### config.mk
export PLATFORM = asap7
export DESIGN_NAME = vga_timing_gen
export DESIGN_NICKNAME = d
export VERILOG_FILES = /design/src/rtl/vga_timing_gen.sv
export SDC_FILE = /design/constraint.sdc
export NUM_CORES = 1
export LEC_CHECK = 0
export ABC_AREA = 1
export BUFFER_PORTS_ARGS = -buffer_cell BUFx2_ASAP7_75t_R
export CAP_MARGIN = 20
export CORE_MARGIN = 1.5
export CORE_UTILIZATION = 30
export CORNER = TC
export DETAILED_ROUTE_END_ITERATION = 12
export GPL_ROUTABILITY_DRIVEN = 0
export PLACE_DENSITY_LB_ADDON = 0.05
export SYNTH_ARGS = -nofsm -noshare
export SYNTH_HDL_FRONTEND = slang
export SYNTH_SLANG_ARGS = --single-unit
### constraint.sdc
# times in ps, capacitances in fF
create_clock -name iCLK -period 270 [get_ports iCLK]
set_input_delay 0 -clock iCLK [delete_from_list [all_inputs] [get_ports iCLK]]
set_output_delay 0 -clock iCLK [all_outputs]
set_load 1 [all_outputs]
### src/rtl/vga_timing_gen.sv
`default_nettype none
// ============================================================================
// Module      : vga_timing_gen
// Description : Parametrised VGA raster timing generator. Produces HS/VS,
//               active-video flag, pixel coordinates and line/frame start
//               strobes on a single clock gated by a pixel-step enable.
//               Sync/active are realigned to a downstream pixel pipeline by
//               a PIPE_DLY-stage delay line that advances only on pixel steps.
// Revision    : 1.0 - initial release
// ----------------------------------------------------------------------------
// Ports
//   iCLK          in   1   system clock, all state on posedge
//   ireset_n      in   1   asynchronous active-low reset
//   iPIX_EN       in   1   pixel-step enable
//   oVGA_HS       out  1   horizontal sync, asserted level = H_POL
//   oVGA_VS       out  1   vertical sync, asserted level = V_POL
//   oVGA_ACTIVE   out  1   active-video flag
//   oVGA_SYNC     out  1   tied high
//   opixel_x      out  CW  horizontal counter
//   opixel_y      out  CW  vertical counter
//   oLINE_START   out  1   one-cycle pulse after each horizontal wrap
//   oFRAME_START  out  1   one-cycle pulse after each frame wrap
//   oframe_count  out  8   frame counter (only with VGA_TIMING_FRAME_CNT_EN)
// Build option
//   VGA_TIMING_FRAME_CNT_EN : when defined, adds oframe_count.
// ============================================================================
module vga_timing_gen #(
    parameter int H_DISPLAY = 640,
    parameter int H_FRONT   = 16,
    parameter int H_SYNC    = 96,
    parameter int H_BACK    = 48,
    parameter int V_DISPLAY = 480,
    parameter int V_FRONT   = 10,
    parameter int V_SYNC    = 2,
    parameter int V_BACK    = 33,
    parameter bit H_POL     = 1'b0,
    parameter bit V_POL     = 1'b0,
    parameter int PIPE_DLY  = 0,
    parameter int CW        = 11
) (
    input  logic          iCLK,
    input  logic          ireset_n,
    input  logic          iPIX_EN,
    output logic          oVGA_HS,
    output logic          oVGA_VS,
    output logic          oVGA_ACTIVE,
    output logic          oVGA_SYNC,
    output logic [CW-1:0] opixel_x,
    output logic [CW-1:0] opixel_y,
    output logic          oLINE_START,
`ifdef VGA_TIMING_FRAME_CNT_EN
    output logic [7:0]    oframe_count,
`endif
    output logic          oFRAME_START
);

    localparam int C_H_TOTAL = H_DISPLAY + H_FRONT + H_SYNC + H_BACK;
    localparam int C_V_TOTAL = V_DISPLAY + V_FRONT + V_SYNC + V_BACK;

    localparam logic [CW-1:0] C_H_LAST = CW'(C_H_TOTAL - 1);
    localparam logic [CW-1:0] C_V_LAST = CW'(C_V_TOTAL - 1);

    // Decode bounds carry one extra bit so the sync end bound is still
    // representable when a porch is zero and a total equals 2^CW.
    localparam logic [CW:0] C_H_DISP     = (CW+1)'(H_DISPLAY);
    localparam logic [CW:0] C_HS_START   = (CW+1)'(H_DISPLAY + H_FRONT);
    localparam logic [CW:0] C_HS_END     = (CW+1)'(H_DISPLAY + H_FRONT + H_SYNC);
    localparam logic [CW:0] C_V_DISP     = (CW+1)'(V_DISPLAY);
    localparam logic [CW:0] C_VS_START   = (CW+1)'(V_DISPLAY + V_FRONT);
    localparam logic [CW:0] C_VS_END     = (CW+1)'(V_DISPLAY + V_FRONT + V_SYNC);

    logic [CW-1:0] x_q, x_d;
    logic [CW-1:0] y_q, y_d;
    logic          line_start_q, line_start_d;
    logic          frame_start_q, frame_start_d;
    logic          w_x_wrap;
    logic          w_y_wrap;
    logic [CW:0]   w_x_ext;
    logic [CW:0]   w_y_ext;
    logic [2:0]    w_dec;          // {hs_asserted, vs_asserted, active}

    // Stage 0 is the decode register; stages 1..PIPE_DLY are extra delay.
    // Stored as "asserted" flags so a cleared stage is the idle level.
    logic [2:0]    pipe_q [0:PIPE_DLY];

    // ------------------------------------------------------------------
    // Counter next-state and wrap strobes
    // ------------------------------------------------------------------
    always_comb begin
        x_d           = x_q;
        y_d           = y_q;
        w_x_wrap      = (x_q == C_H_LAST);
        w_y_wrap      = (y_q == C_V_LAST);
        line_start_d  = iPIX_EN && w_x_wrap;
        frame_start_d = iPIX_EN && w_x_wrap && w_y_wrap;
        if (iPIX_EN) begin
            if (w_x_wrap) begin
                x_d = '0;
                y_d = w_y_wrap ? '0 : y_q + CW'(1);
            end else begin
                x_d = x_q + CW'(1);
            end
        end
    end

    // ------------------------------------------------------------------
    // Raster decode of the current counter value
    // ------------------------------------------------------------------
    always_comb begin
        w_x_ext  = {1'b0, x_q};
        w_y_ext  = {1'b0, y_q};
        w_dec[2] = (w_x_ext >= C_HS_START) && (w_x_ext < C_HS_END);
        w_dec[1] = (w_y_ext >= C_VS_START) && (w_y_ext < C_VS_END);
        w_dec[0] = (w_x_ext < C_H_DISP) && (w_y_ext < C_V_DISP);
    end

    always_ff @(posedge iCLK or negedge ireset_n) begin
        if (!ireset_n) begin
            x_q           <= '0;
            y_q           <= '0;
            line_start_q  <= 1'b0;
            frame_start_q <= 1'b0;
        end else begin
            x_q           <= x_d;
            y_q           <= y_d;
            // Pulses are written every cycle, so they fall after one iCLK
            // even while iPIX_EN stays low.
            line_start_q  <= line_start_d;
            frame_start_q <= frame_start_d;
        end
    end

    always_ff @(posedge iCLK or negedge ireset_n) begin
        if (!ireset_n) begin
            for (int i = 0; i <= PIPE_DLY; i++) begin
                pipe_q[i] <= 3'b000;
            end
        end else if (iPIX_EN) begin
            pipe_q[0] <= w_dec;
            for (int i = 1; i <= PIPE_DLY; i++) begin
                pipe_q[i] <= pipe_q[i-1];
            end
        end
    end

`ifdef VGA_TIMING_FRAME_CNT_EN
    logic [7:0] frame_cnt_q;

    // Advances on the same edge that raises oFRAME_START.
    always_ff @(posedge iCLK or negedge ireset_n) begin
        if (!ireset_n) begin
            frame_cnt_q <= 8'd0;
        end else if (frame_start_d) begin
            frame_cnt_q <= frame_cnt_q + 8'd1;
        end
    end

    assign oframe_count = frame_cnt_q;
`endif

    assign oVGA_HS      = pipe_q[PIPE_DLY][2] ? H_POL : ~H_POL;
    assign oVGA_VS      = pipe_q[PIPE_DLY][1] ? V_POL : ~V_POL;
    assign oVGA_ACTIVE  = pipe_q[PIPE_DLY][0];
    assign oVGA_SYNC    = 1'b1;
    assign opixel_x     = x_q;
    assign opixel_y     = y_q;
    assign oLINE_START  = line_start_q;
    assign oFRAME_START = frame_start_q;

endmodule
`default_nettype wire

==> flow_summary.toml, run 1 <==
[route]
via_per_inst = 5.418
firstDrtPassIters = 3
ant_nets = 0
routedWlPerCell_um = 1.695
drc_errors = 0
drt-total-wl_um = 551
drt_iter0_drc = 29
vias = 1761

[clock_network]
clock_sinks = 27
cts_setup_buffers = 0
cts_tree = "built"
cts_buffer_depth = 2
clk_latency_ps = 53
ctsRootBufferMaster = "BUFx2"
clkTransAtPathRegs_ps = 49
numCtsBuffers = 3
cts_htree_levels = 1
cts_resized = 0

[setup_path]
path_class = "flop to flop"
cp-end-kind = "flop"
crit_required_ps = 304
slowest_delay_ps = 94
crit_family = "flip-flops"
crit_buf_inv = 2
crit_top_cell = "NAND2x2"
critPathLaunchType = "flop"
crit_cells = 7
ff2ff_path_depth = 7
worstPathCellList = "INVx4 -> NAND3x2 -> INVx3 -> NAND2x2 -> NOR2x2 -> NAND2x2 -> XOR2x1"
slowest_stage = "DFFASRHQNx1"
critPathMaxFanout = 7
cp.arrival_ps = 282

[layout]
final_layout_size_suffix_gt1_share_pct = 36.19
layout_common_cells = "38 x BUFx2, 28 x TIEHIx1, 27 x DFFASRHQNx1"
layout_commonest_cell = "BUFx2"
diodes = 0
fillCellCount = 487
fin_nets = 261
area_growth_pct = 23.52

[yosys]
synth_cell_types = 32
synth_area_per_cell_um2 = 0.1446
ys_warn_count = 1
synth_area_leaders = "DFFASRHQNx1 38%, NAND2x1 7.8%, OAI21x1 7.3%, XOR2x2 7.1%, NOR2x1 5.2%"
ys_ff_latch = 27
syn_area_um2 = 27.03
yosys.area.top_type_share_pct = 37.86
synth_area_leader_cell = "DFFASRHQNx1"
synth_top_flop_cell = "DFFASRHQNx1"
syn_inst = 187
ys_seq_area_share_pct = 37.86
async_flop_share_pct = 100.0

[floorplan]
dieArea_um2 = 156.1
ios = 31
coreArea_um2 = 86.75
placementRows = 34
die_y_um = 12.49
die_w_um = 12.49
initial_core_util_pct = 31.16

[global_routing]
grtUsageTotal_pct = 4.533
grt_max_degree = 28
grt_pass1_wl_um = 896
grt_remaining_overflow = 0
grt_pass1_vias = 1710

[power]
peakVddDrop_v = 0.002849
power_leakage_nw = 22.58
power_density_mw_per_mm2 = 12770
power_mw = 0.4265

[timing]
min_period_ps = 247.3
finClkSkew_ps = 5.295
max_freq_mhz = 4044
hold_viol = 0
drv_slew = 0
finalSetupViolCount = 0
fin_crit_sh_pct = 91.58
slew_headroom_pct = 61.68
tns_ps = 0
tightest_slew_ps = 122.6
grt_setup_unrepaired = "false"

[placed_design]
io_buffers = 29
hpwl_um = 430.9

[min_path]
holdPathStages = 3
hp-class = "input port to flop"

[job]
cap_violations = 0

[status]
status = "completed"
## per-stage QoR
stage	utilization, %	instance area, µm²	hold WS [ps]	setup WS [ps]	std cells
2_1_floorplan	-	28.21	-21.16	37.19	214
3_3_place_gp	37.50	32.53	26.30	26.73	315
5_1_grt	38.49	33.39	1.241	12.58	325
4_1_cts	38.49	33.39	2.684	21.32	325
3_5_place_dp	37.50	32.53	26.29	23.63	315
6_report	38.49	33.39	1.574	22.73	325
## power breakdown
group	switching (mW)	internal [mW]
Clock	0.0386	0.0271
Combinational	0.109	0.0856
Sequential	0.0372	0.129
Total	0.185	0.242
## path summary, 6_finish.rpt
kind                       slack, ps        start            to
max reg2reg                       23  opixel_x[0]   opixel_y[5]
min                                2      iPIX_EN   opixel_x[0]
min reg2reg                       55    pipe_q[1]     pipe_q[1]
min in group asynchronous          4     ireset_n  opixel_x[10]
max                               23  opixel_x[0]   opixel_y[5]
max in group asynchronous        234     ireset_n   opixel_y[8]
## flip-flops by register name (all words and copies together) (netlist names)
register and count:
pipe_q 3, opixel_x 11, oLINE_START 1, oFRAME_START 1, opixel_y 11
## logic make-up (layout without fill, tap and decap cells)
group                     Yosys count  in the layout  share of synthesized area [%]
and+or+nand+nor                    79             79                          33.55
buffers and inverters              41             84                          9.115
DFF                                27             27                          37.86
AOI/OAI and AO/OA                  25             25                          10.95
xor gates and xnor gates           14             14                          8.360
other                               1             28                         0.1618
## timing repair
action / CTS / global route
endpoints found under the hold margin: 33 / 0
setup endpoints to repair: 0 / 0
hold buffers: 6 / 0
## routing by layer
| metal | vias up | GRT usage (%) | wire [µm] |
|---|---|---|---|
| M7 | - | 0 | 0 |
| M6 | 0 | 0 | 0 |
| M5 | 0 | 1.099 | 14 |
| M4 | 19 | 1.199 | 26 |
| M3 | 52 | 8.191 | 245 |
| M2 | 1007 | 11.63 | 264 |
| M1 | 683 | - | - |
## synthesized netlist by cell type (2+ instances only)
cell type and count:
INVx3 3, NAND2x1 24, OAI21x1 17, INVx2 6
DFFASRHQNx1 27, NAND3x1 7, INVx4 3, NAND3x2 3
NAND2x2 4, NOR2x1 16, INVx1 24, NOR3x1 2
BUFx2 3, NOR2x2 7, XOR2x2 12, AND4x1 3
AO21x1 2, OAI22x1 3, AND3x1 6, AND2x2 3
## worst register-to-register path: cells and delay by family (launching register included)
| family | cells | stage delay (ps) |
|---|---|---|
| xor gates and xnor gates | 1 | 22 |
| and+or+nand+nor | 4 | 81 |
| DFF | 1 | 94 |
| buffers and inverters | 2 | 31 |
## area by class of cell
type,count,area [µm²],area share (%)
Clock buffer,4,0.4228,1.266
Inverter,37,1.983,5.939
Multi-Input combinational cell,118,14.29,42.79
Sequential cell,27,10.24,30.66
Tap cell,68,1.983,5.939
Tie cell,28,1.225,3.668
Timing Repair Buffer,43,3.251,9.738
Power figures use the tool's default switching activity.
==> inputs of run 2 (changes only) <==
Settings changed: SETUP_SLACK_MARGIN set to 30.0, SLEW_MARGIN set to 5.
==> flow_summary.toml, run 2 (synthesis results as in run 1) <==
[status]
status = "completed"

[global_routing]
grt_pass1_wl_um = 904
grt_max_degree = 28
grtUsageTotal_pct = 4.565
grt_pass1_vias = 1727
grt_remaining_overflow = 0

[layout]
fin_nets = 283
fin_cells = 347
fillCellCount = 500
layout_common_cells = "38 x BUFx2, 28 x TIEHIx1, 27 x DFFASRHQNx1"
area_growth_pct = 31.39
diodes = 0
layout_commonest_cell = "BUFx2"
stdcell_area_um2 = 35.52
final_layout_size_suffix_gt1_share_pct = 41.22
utilization_pct = 40.94

[route]
vias = 1825
ant_nets = 0
m3_length_um = 255
drt-m2-wl_um = 266
firstDrtPassIters = 3
wl_m4_um = 26
routedWlPerCell_um = 1.622
drt_iter0_drc = 32
drt-total-wl_um = 563
via_per_inst = 5.259
drc_errors = 0

[setup_path]
ff2ff_path_depth = 6
cp.arrival_ps = 267
critPathLaunchType = "flop"
crit_required_ps = 305
cp-end-kind = "flop"
crit_top_cell = "NAND3x1"
r2r-start = "opixel_y[0]"
crit_buf_inv = 1
slowest_delay_ps = 78
r2r_end = "opixel_y[9]"
rrSetupSlack_ps = 38
worstPathCellList = "BUFx3 -> NAND2x1 -> NOR2x1 -> NAND3x1 -> NAND3x1 -> OAI21x1"
crit_family = "simple AND/OR/NAND/NOR gates"
slowest_stage = "DFFASRHQNx1"
path_class = "flop to flop"
critPathMaxFanout = 4

[clock_network]
cts_tree = "built"
cts_buffer_depth = 2
clock_sinks = 27
numCtsBuffers = 3
clk_latency_ps = 53
ctsRootBufferMaster = "BUFx2"
clkTransAtPathRegs_ps = 49
cts_htree_levels = 1

[min_path]
holdPathEnd = "opixel_x[0]"
hp-class = "input port to flop"
holdPathStages = 3
hp-start = "iPIX_EN"

[timing]
min_period_ps = 231.8
hold_viol = 0
max_freq_mhz = 4313
tns_ps = 0
finClkSkew_ps = 5.160
drv_slew = 0
slew_headroom_pct = 61.49
tightest_slew_ps = 123.2
fin_crit_sh_pct = 85.87
finalSetupViolCount = 0
grt_setup_unrepaired = "true"

[job]
cap_violations = 0

[power]
power_density_mw_per_mm2 = 13130
switchingPower_mw = 0.1924
pwr-share-comb_pct = 51.9
power_leakage_nw = 25.94
swShare_pct = 41.26
internal_power_mw = 0.2739
sequentialPowerShare_pct = 34.0
peakVddDrop_v = 0.002938
pwr-share-clk_pct = 14.1

[floorplan]
coreArea_um2 = 86.75
placementRows = 34
initial_core_util_pct = 31.16
ios = 31
die_y_um = 12.49
dieArea_um2 = 156.1
die_w_um = 12.49

[placed_design]
dp.cells = 315
io_buffers = 29
place_area_um2 = 32.53
hpwl_um = 430.9
## run 2: cell types whose count changed in the layout (fill, tap and decap cells not counted), sizes merged
| cell | delta |
|---|---|
| BUF | +22 |
## run 2: final cells by class
type                    instances  area (µm²)  area share [%]
inverters                      37       1.983           5.583
repair buffers                 65       5.380           15.15
tie cells                      28       1.225           3.448
flip-flops and latches         27       10.24           28.82
multi-input cells             118       14.29           40.23
well taps                      68       1.983           5.583
clock buffers                   4      0.4228           1.190
## run 2: power by group through the flow
stage               Clock, mW  Combinational [mW]  Sequential [mW]
floorplan                   0               0.144            0.171
global placement            0               0.197            0.170
detailed placement          0               0.195            0.171
CTS                    0.0677               0.216            0.161
global route           0.0707               0.255            0.161
finish                 0.0657               0.242            0.159
## run 2: metal layers
| layer | vias to the layer above | GRT usage, % | share of wire [%] |
|---|---|---|---|
| M1 | 727 | - | - |
| M2 | 1027 | 11.68 | 47 |
| M3 | 52 | 8.290 | 45 |
| M4 | 19 | 1.199 | 4.6 |
| M5 | 0 | 1.099 | 2.5 |
| M6 | 0 | 0 | 0 |
| M7 | - | 0 | 0 |
## run 2: worst max-delay path by stage
stage	endpoint	cells after the start	slack [ps]	from
3_5_place_dp	opixel_y[5]	7	24	opixel_x[0]
6_report	opixel_y[9]	6	38	opixel_y[0]
3_3_place_gp	opixel_y[5]	7	27	opixel_x[0]
5_1_grt	opixel_x[9]	7	27	opixel_x[10]
2_1_floorplan	opixel_y[4]	5	37	opixel_x[0]
4_1_cts	opixel_y[7]	6	31	opixel_x[5]
## run 2: timing repair
action                                 CTS  global route
hold buffers                             6             0
gates resized for setup                  0             1
setup endpoints to repair                9            12
pin swaps                                0             6
setup buffers                            4            18
cloned                                   0             0
endpoints found under the hold margin   33             0
## run 2: metrics by stage
| step | hold WS, ps | setup WS, ps | power [mW] |
|---|---|---|---|
| 3_5_place_dp | 26.29 | 23.63 | 0.3659 |
| 6_report | 1.952 | 38.16 | 0.4663 |
| 4_1_cts | 2.676 | 30.54 | 0.4445 |
| 3_3_place_gp | 26.30 | 26.73 | 0.3669 |
| 2_1_floorplan | -21.16 | 37.19 | 0.3148 |
| 5_1_grt | 1.231 | 27.49 | 0.4863 |
## run 2: worst register-to-register path: stages, from the launching register on
cell	delay, ps
DFFASRHQNx1	78
BUFx3	30
NAND2x1	19
NOR2x1	20
NAND3x1	36
NAND3x1	18
OAI21x1	14
==> inputs of run 3 (changes only) <==
Settings changed: PLACE_DENSITY set to 0.59, PLACE_DENSITY_LB_ADDON 0.05 to not set.
==> flow_summary.toml, run 3 (synthesis results as in run 1) <==
[global_routing]
grt_pass1_vias = 1634
grt_pass1_wl_um = 815
grt_max_degree = 28
grt_remaining_overflow = 0
grtUsageTotal_pct = 4.177

[setup_path]
rrSetupSlack_ps = 38
path_class = "flop to flop"
r2r-start = "opixel_x[1]"
worstPathCellList = "INVx3 -> NAND3x2 -> INVx3 -> NAND2x2 -> NOR2x2 -> NAND2x2 -> XOR2x1"
cp-end-kind = "flop"
ff2ff_path_depth = 7
setup.worst_path.start = "opixel_x[1]"
cp.arrival_ps = 266
critPathMaxFanout = 6
critPathLaunchType = "flop"
crit_path_end = "opixel_y[5]"
r2r_end = "opixel_y[5]"
slowest_stage = "DFFASRHQNx1"
crit_required_ps = 304
slowest_delay_ps = 82

[timing]
slew_headroom_pct = 61.77
min_period_ps = 232.1
max_freq_mhz = 4309
grt_setup_unrepaired = "true"
fin_crit_sh_pct = 85.95
hold_viol = 0
drv_slew = 0
finalSetupViolCount = 0
finClkSkew_ps = 5.182
tightest_slew_ps = 122.3
tns_ps = 0

[clock_network]
cts_tree = "built"
ctsRootBufferMaster = "BUFx2"
cts_htree_levels = 1
numCtsBuffers = 3
clkTransAtPathRegs_ps = 48
clock_sinks = 27
cts_buffer_depth = 2
clk_latency_ps = 53

[placed_design]
dp.cells = 312
io_buffers = 29
place_area_um2 = 32.27
hpwl_um = 397.5

[route]
drt_iter0_drc = 47
vias = 1828
drc_errors = 0
via_per_inst = 5.238
routedWlPerCell_um = 1.516
ant_nets = 0
firstDrtPassIters = 2
drt-total-wl_um = 529

[min_path]
hp-class = "input port to flop"

[status]
status = "completed"

[layout]
final_layout_size_suffix_gt1_share_pct = 43.06
stdcell_area_um2 = 35.85
fin_nets = 285
layout_commonest_cell = "BUFx2"
layout_common_cells = "37 x BUFx2, 31 x BUFx3, 28 x TIEHIx1"
area_growth_pct = 32.63
fin_cells = 349
diodes = 0

[power]
pwr-share-comb_pct = 53.1
swShare_pct = 40.86
sequentialPowerShare_pct = 33.4
power_mw = 0.4750
power_density_mw_per_mm2 = 13250
switchingPower_mw = 0.1941
pwr-share-clk_pct = 13.5
peakVddDrop_v = 0.003766
internal_power_mw = 0.2809
power_leakage_nw = 26.31

[floorplan]
initial_core_util_pct = 31.16
die_w_um = 12.49
dieArea_um2 = 156.1
placementRows = 34
ios = 31
coreArea_um2 = 86.75
die_y_um = 12.49

[job]
cap_violations = 0
==> run 3: worst min path at each step <==
stage,start,end,depth (start not counted)
after CTS,iPIX_EN,pipe_q[2],4
after global placement,ireset_n,opixel_y[5],1
after detailed placement,ireset_n,oFRAME_START,1
after global routing,iPIX_EN,pipe_q[2],4
final,iPIX_EN,pipe_q[2],4
after floorplan,ireset_n,oFRAME_START,0
==> run 3: stage by stage <==
stage               setup WS [ps]  hold WS [ps]  util, %
global placement            27.01         24.85    37.19
finish                      37.94         3.790    41.33
CTS                         30.26        0.8403    38.87
floorplan                   37.19        -21.16        -
detailed placement          23.79         25.16    37.19
global route                28.12        0.2845    41.33
==> run 3: what timing repair did <==
item | 4_1_cts | 5_1_grt
setup buffers | 7 | 21
pin swaps | 1 | 11
resized for setup | 0 | 5
hold endpoints to repair | 33 | 0
setup endpoints to repair | 10 | 11
hold buffers | 5 | 0
==> run 3: area by class of cell <==
| type | instances | area (µm²) |
|---|---|---|
| Tie cell | 28 | 1.225 |
| Tap cell | 68 | 1.983 |
| Sequential cell | 27 | 10.24 |
| Timing Repair Buffer | 67 | 5.453 |
| Fill cell | 474 | 50.90 |
| Multi-Input combinational cell | 118 | 14.54 |
| Inverter | 37 | 1.997 |
| Clock buffer | 4 | 0.4228 |
==> run 3: metal layers <==
metal	global-route usage [%]	part of all wire (%)	vias up	routed length, µm
M4	0.7817	5.9	20	31
M1	-	-	730	-
M7	0	0	-	0
M6	0	0	0	0
M2	10.03	41	1015	219
M3	7.913	48	63	254
M5	1.635	4.3	0	23
==> run 3: critical path: cells and delay by family, from the launching register on <==
family	cells	cell delay (ps)
xor+xnor	1	21
buf+inv	2	33
flops	1	82
simple gates	4	74
==> run 3: power groups by stage <==
stage          registers, mW  logic [mW]  clock network [mW]
2_1_floorplan          0.171       0.144                   0
3_3_place_gp           0.170       0.194                   0
3_5_place_dp           0.170       0.194                   0
4_1_cts                0.158       0.221              0.0656
5_1_grt                0.160       0.265              0.0686
6_report               0.159       0.252              0.0640
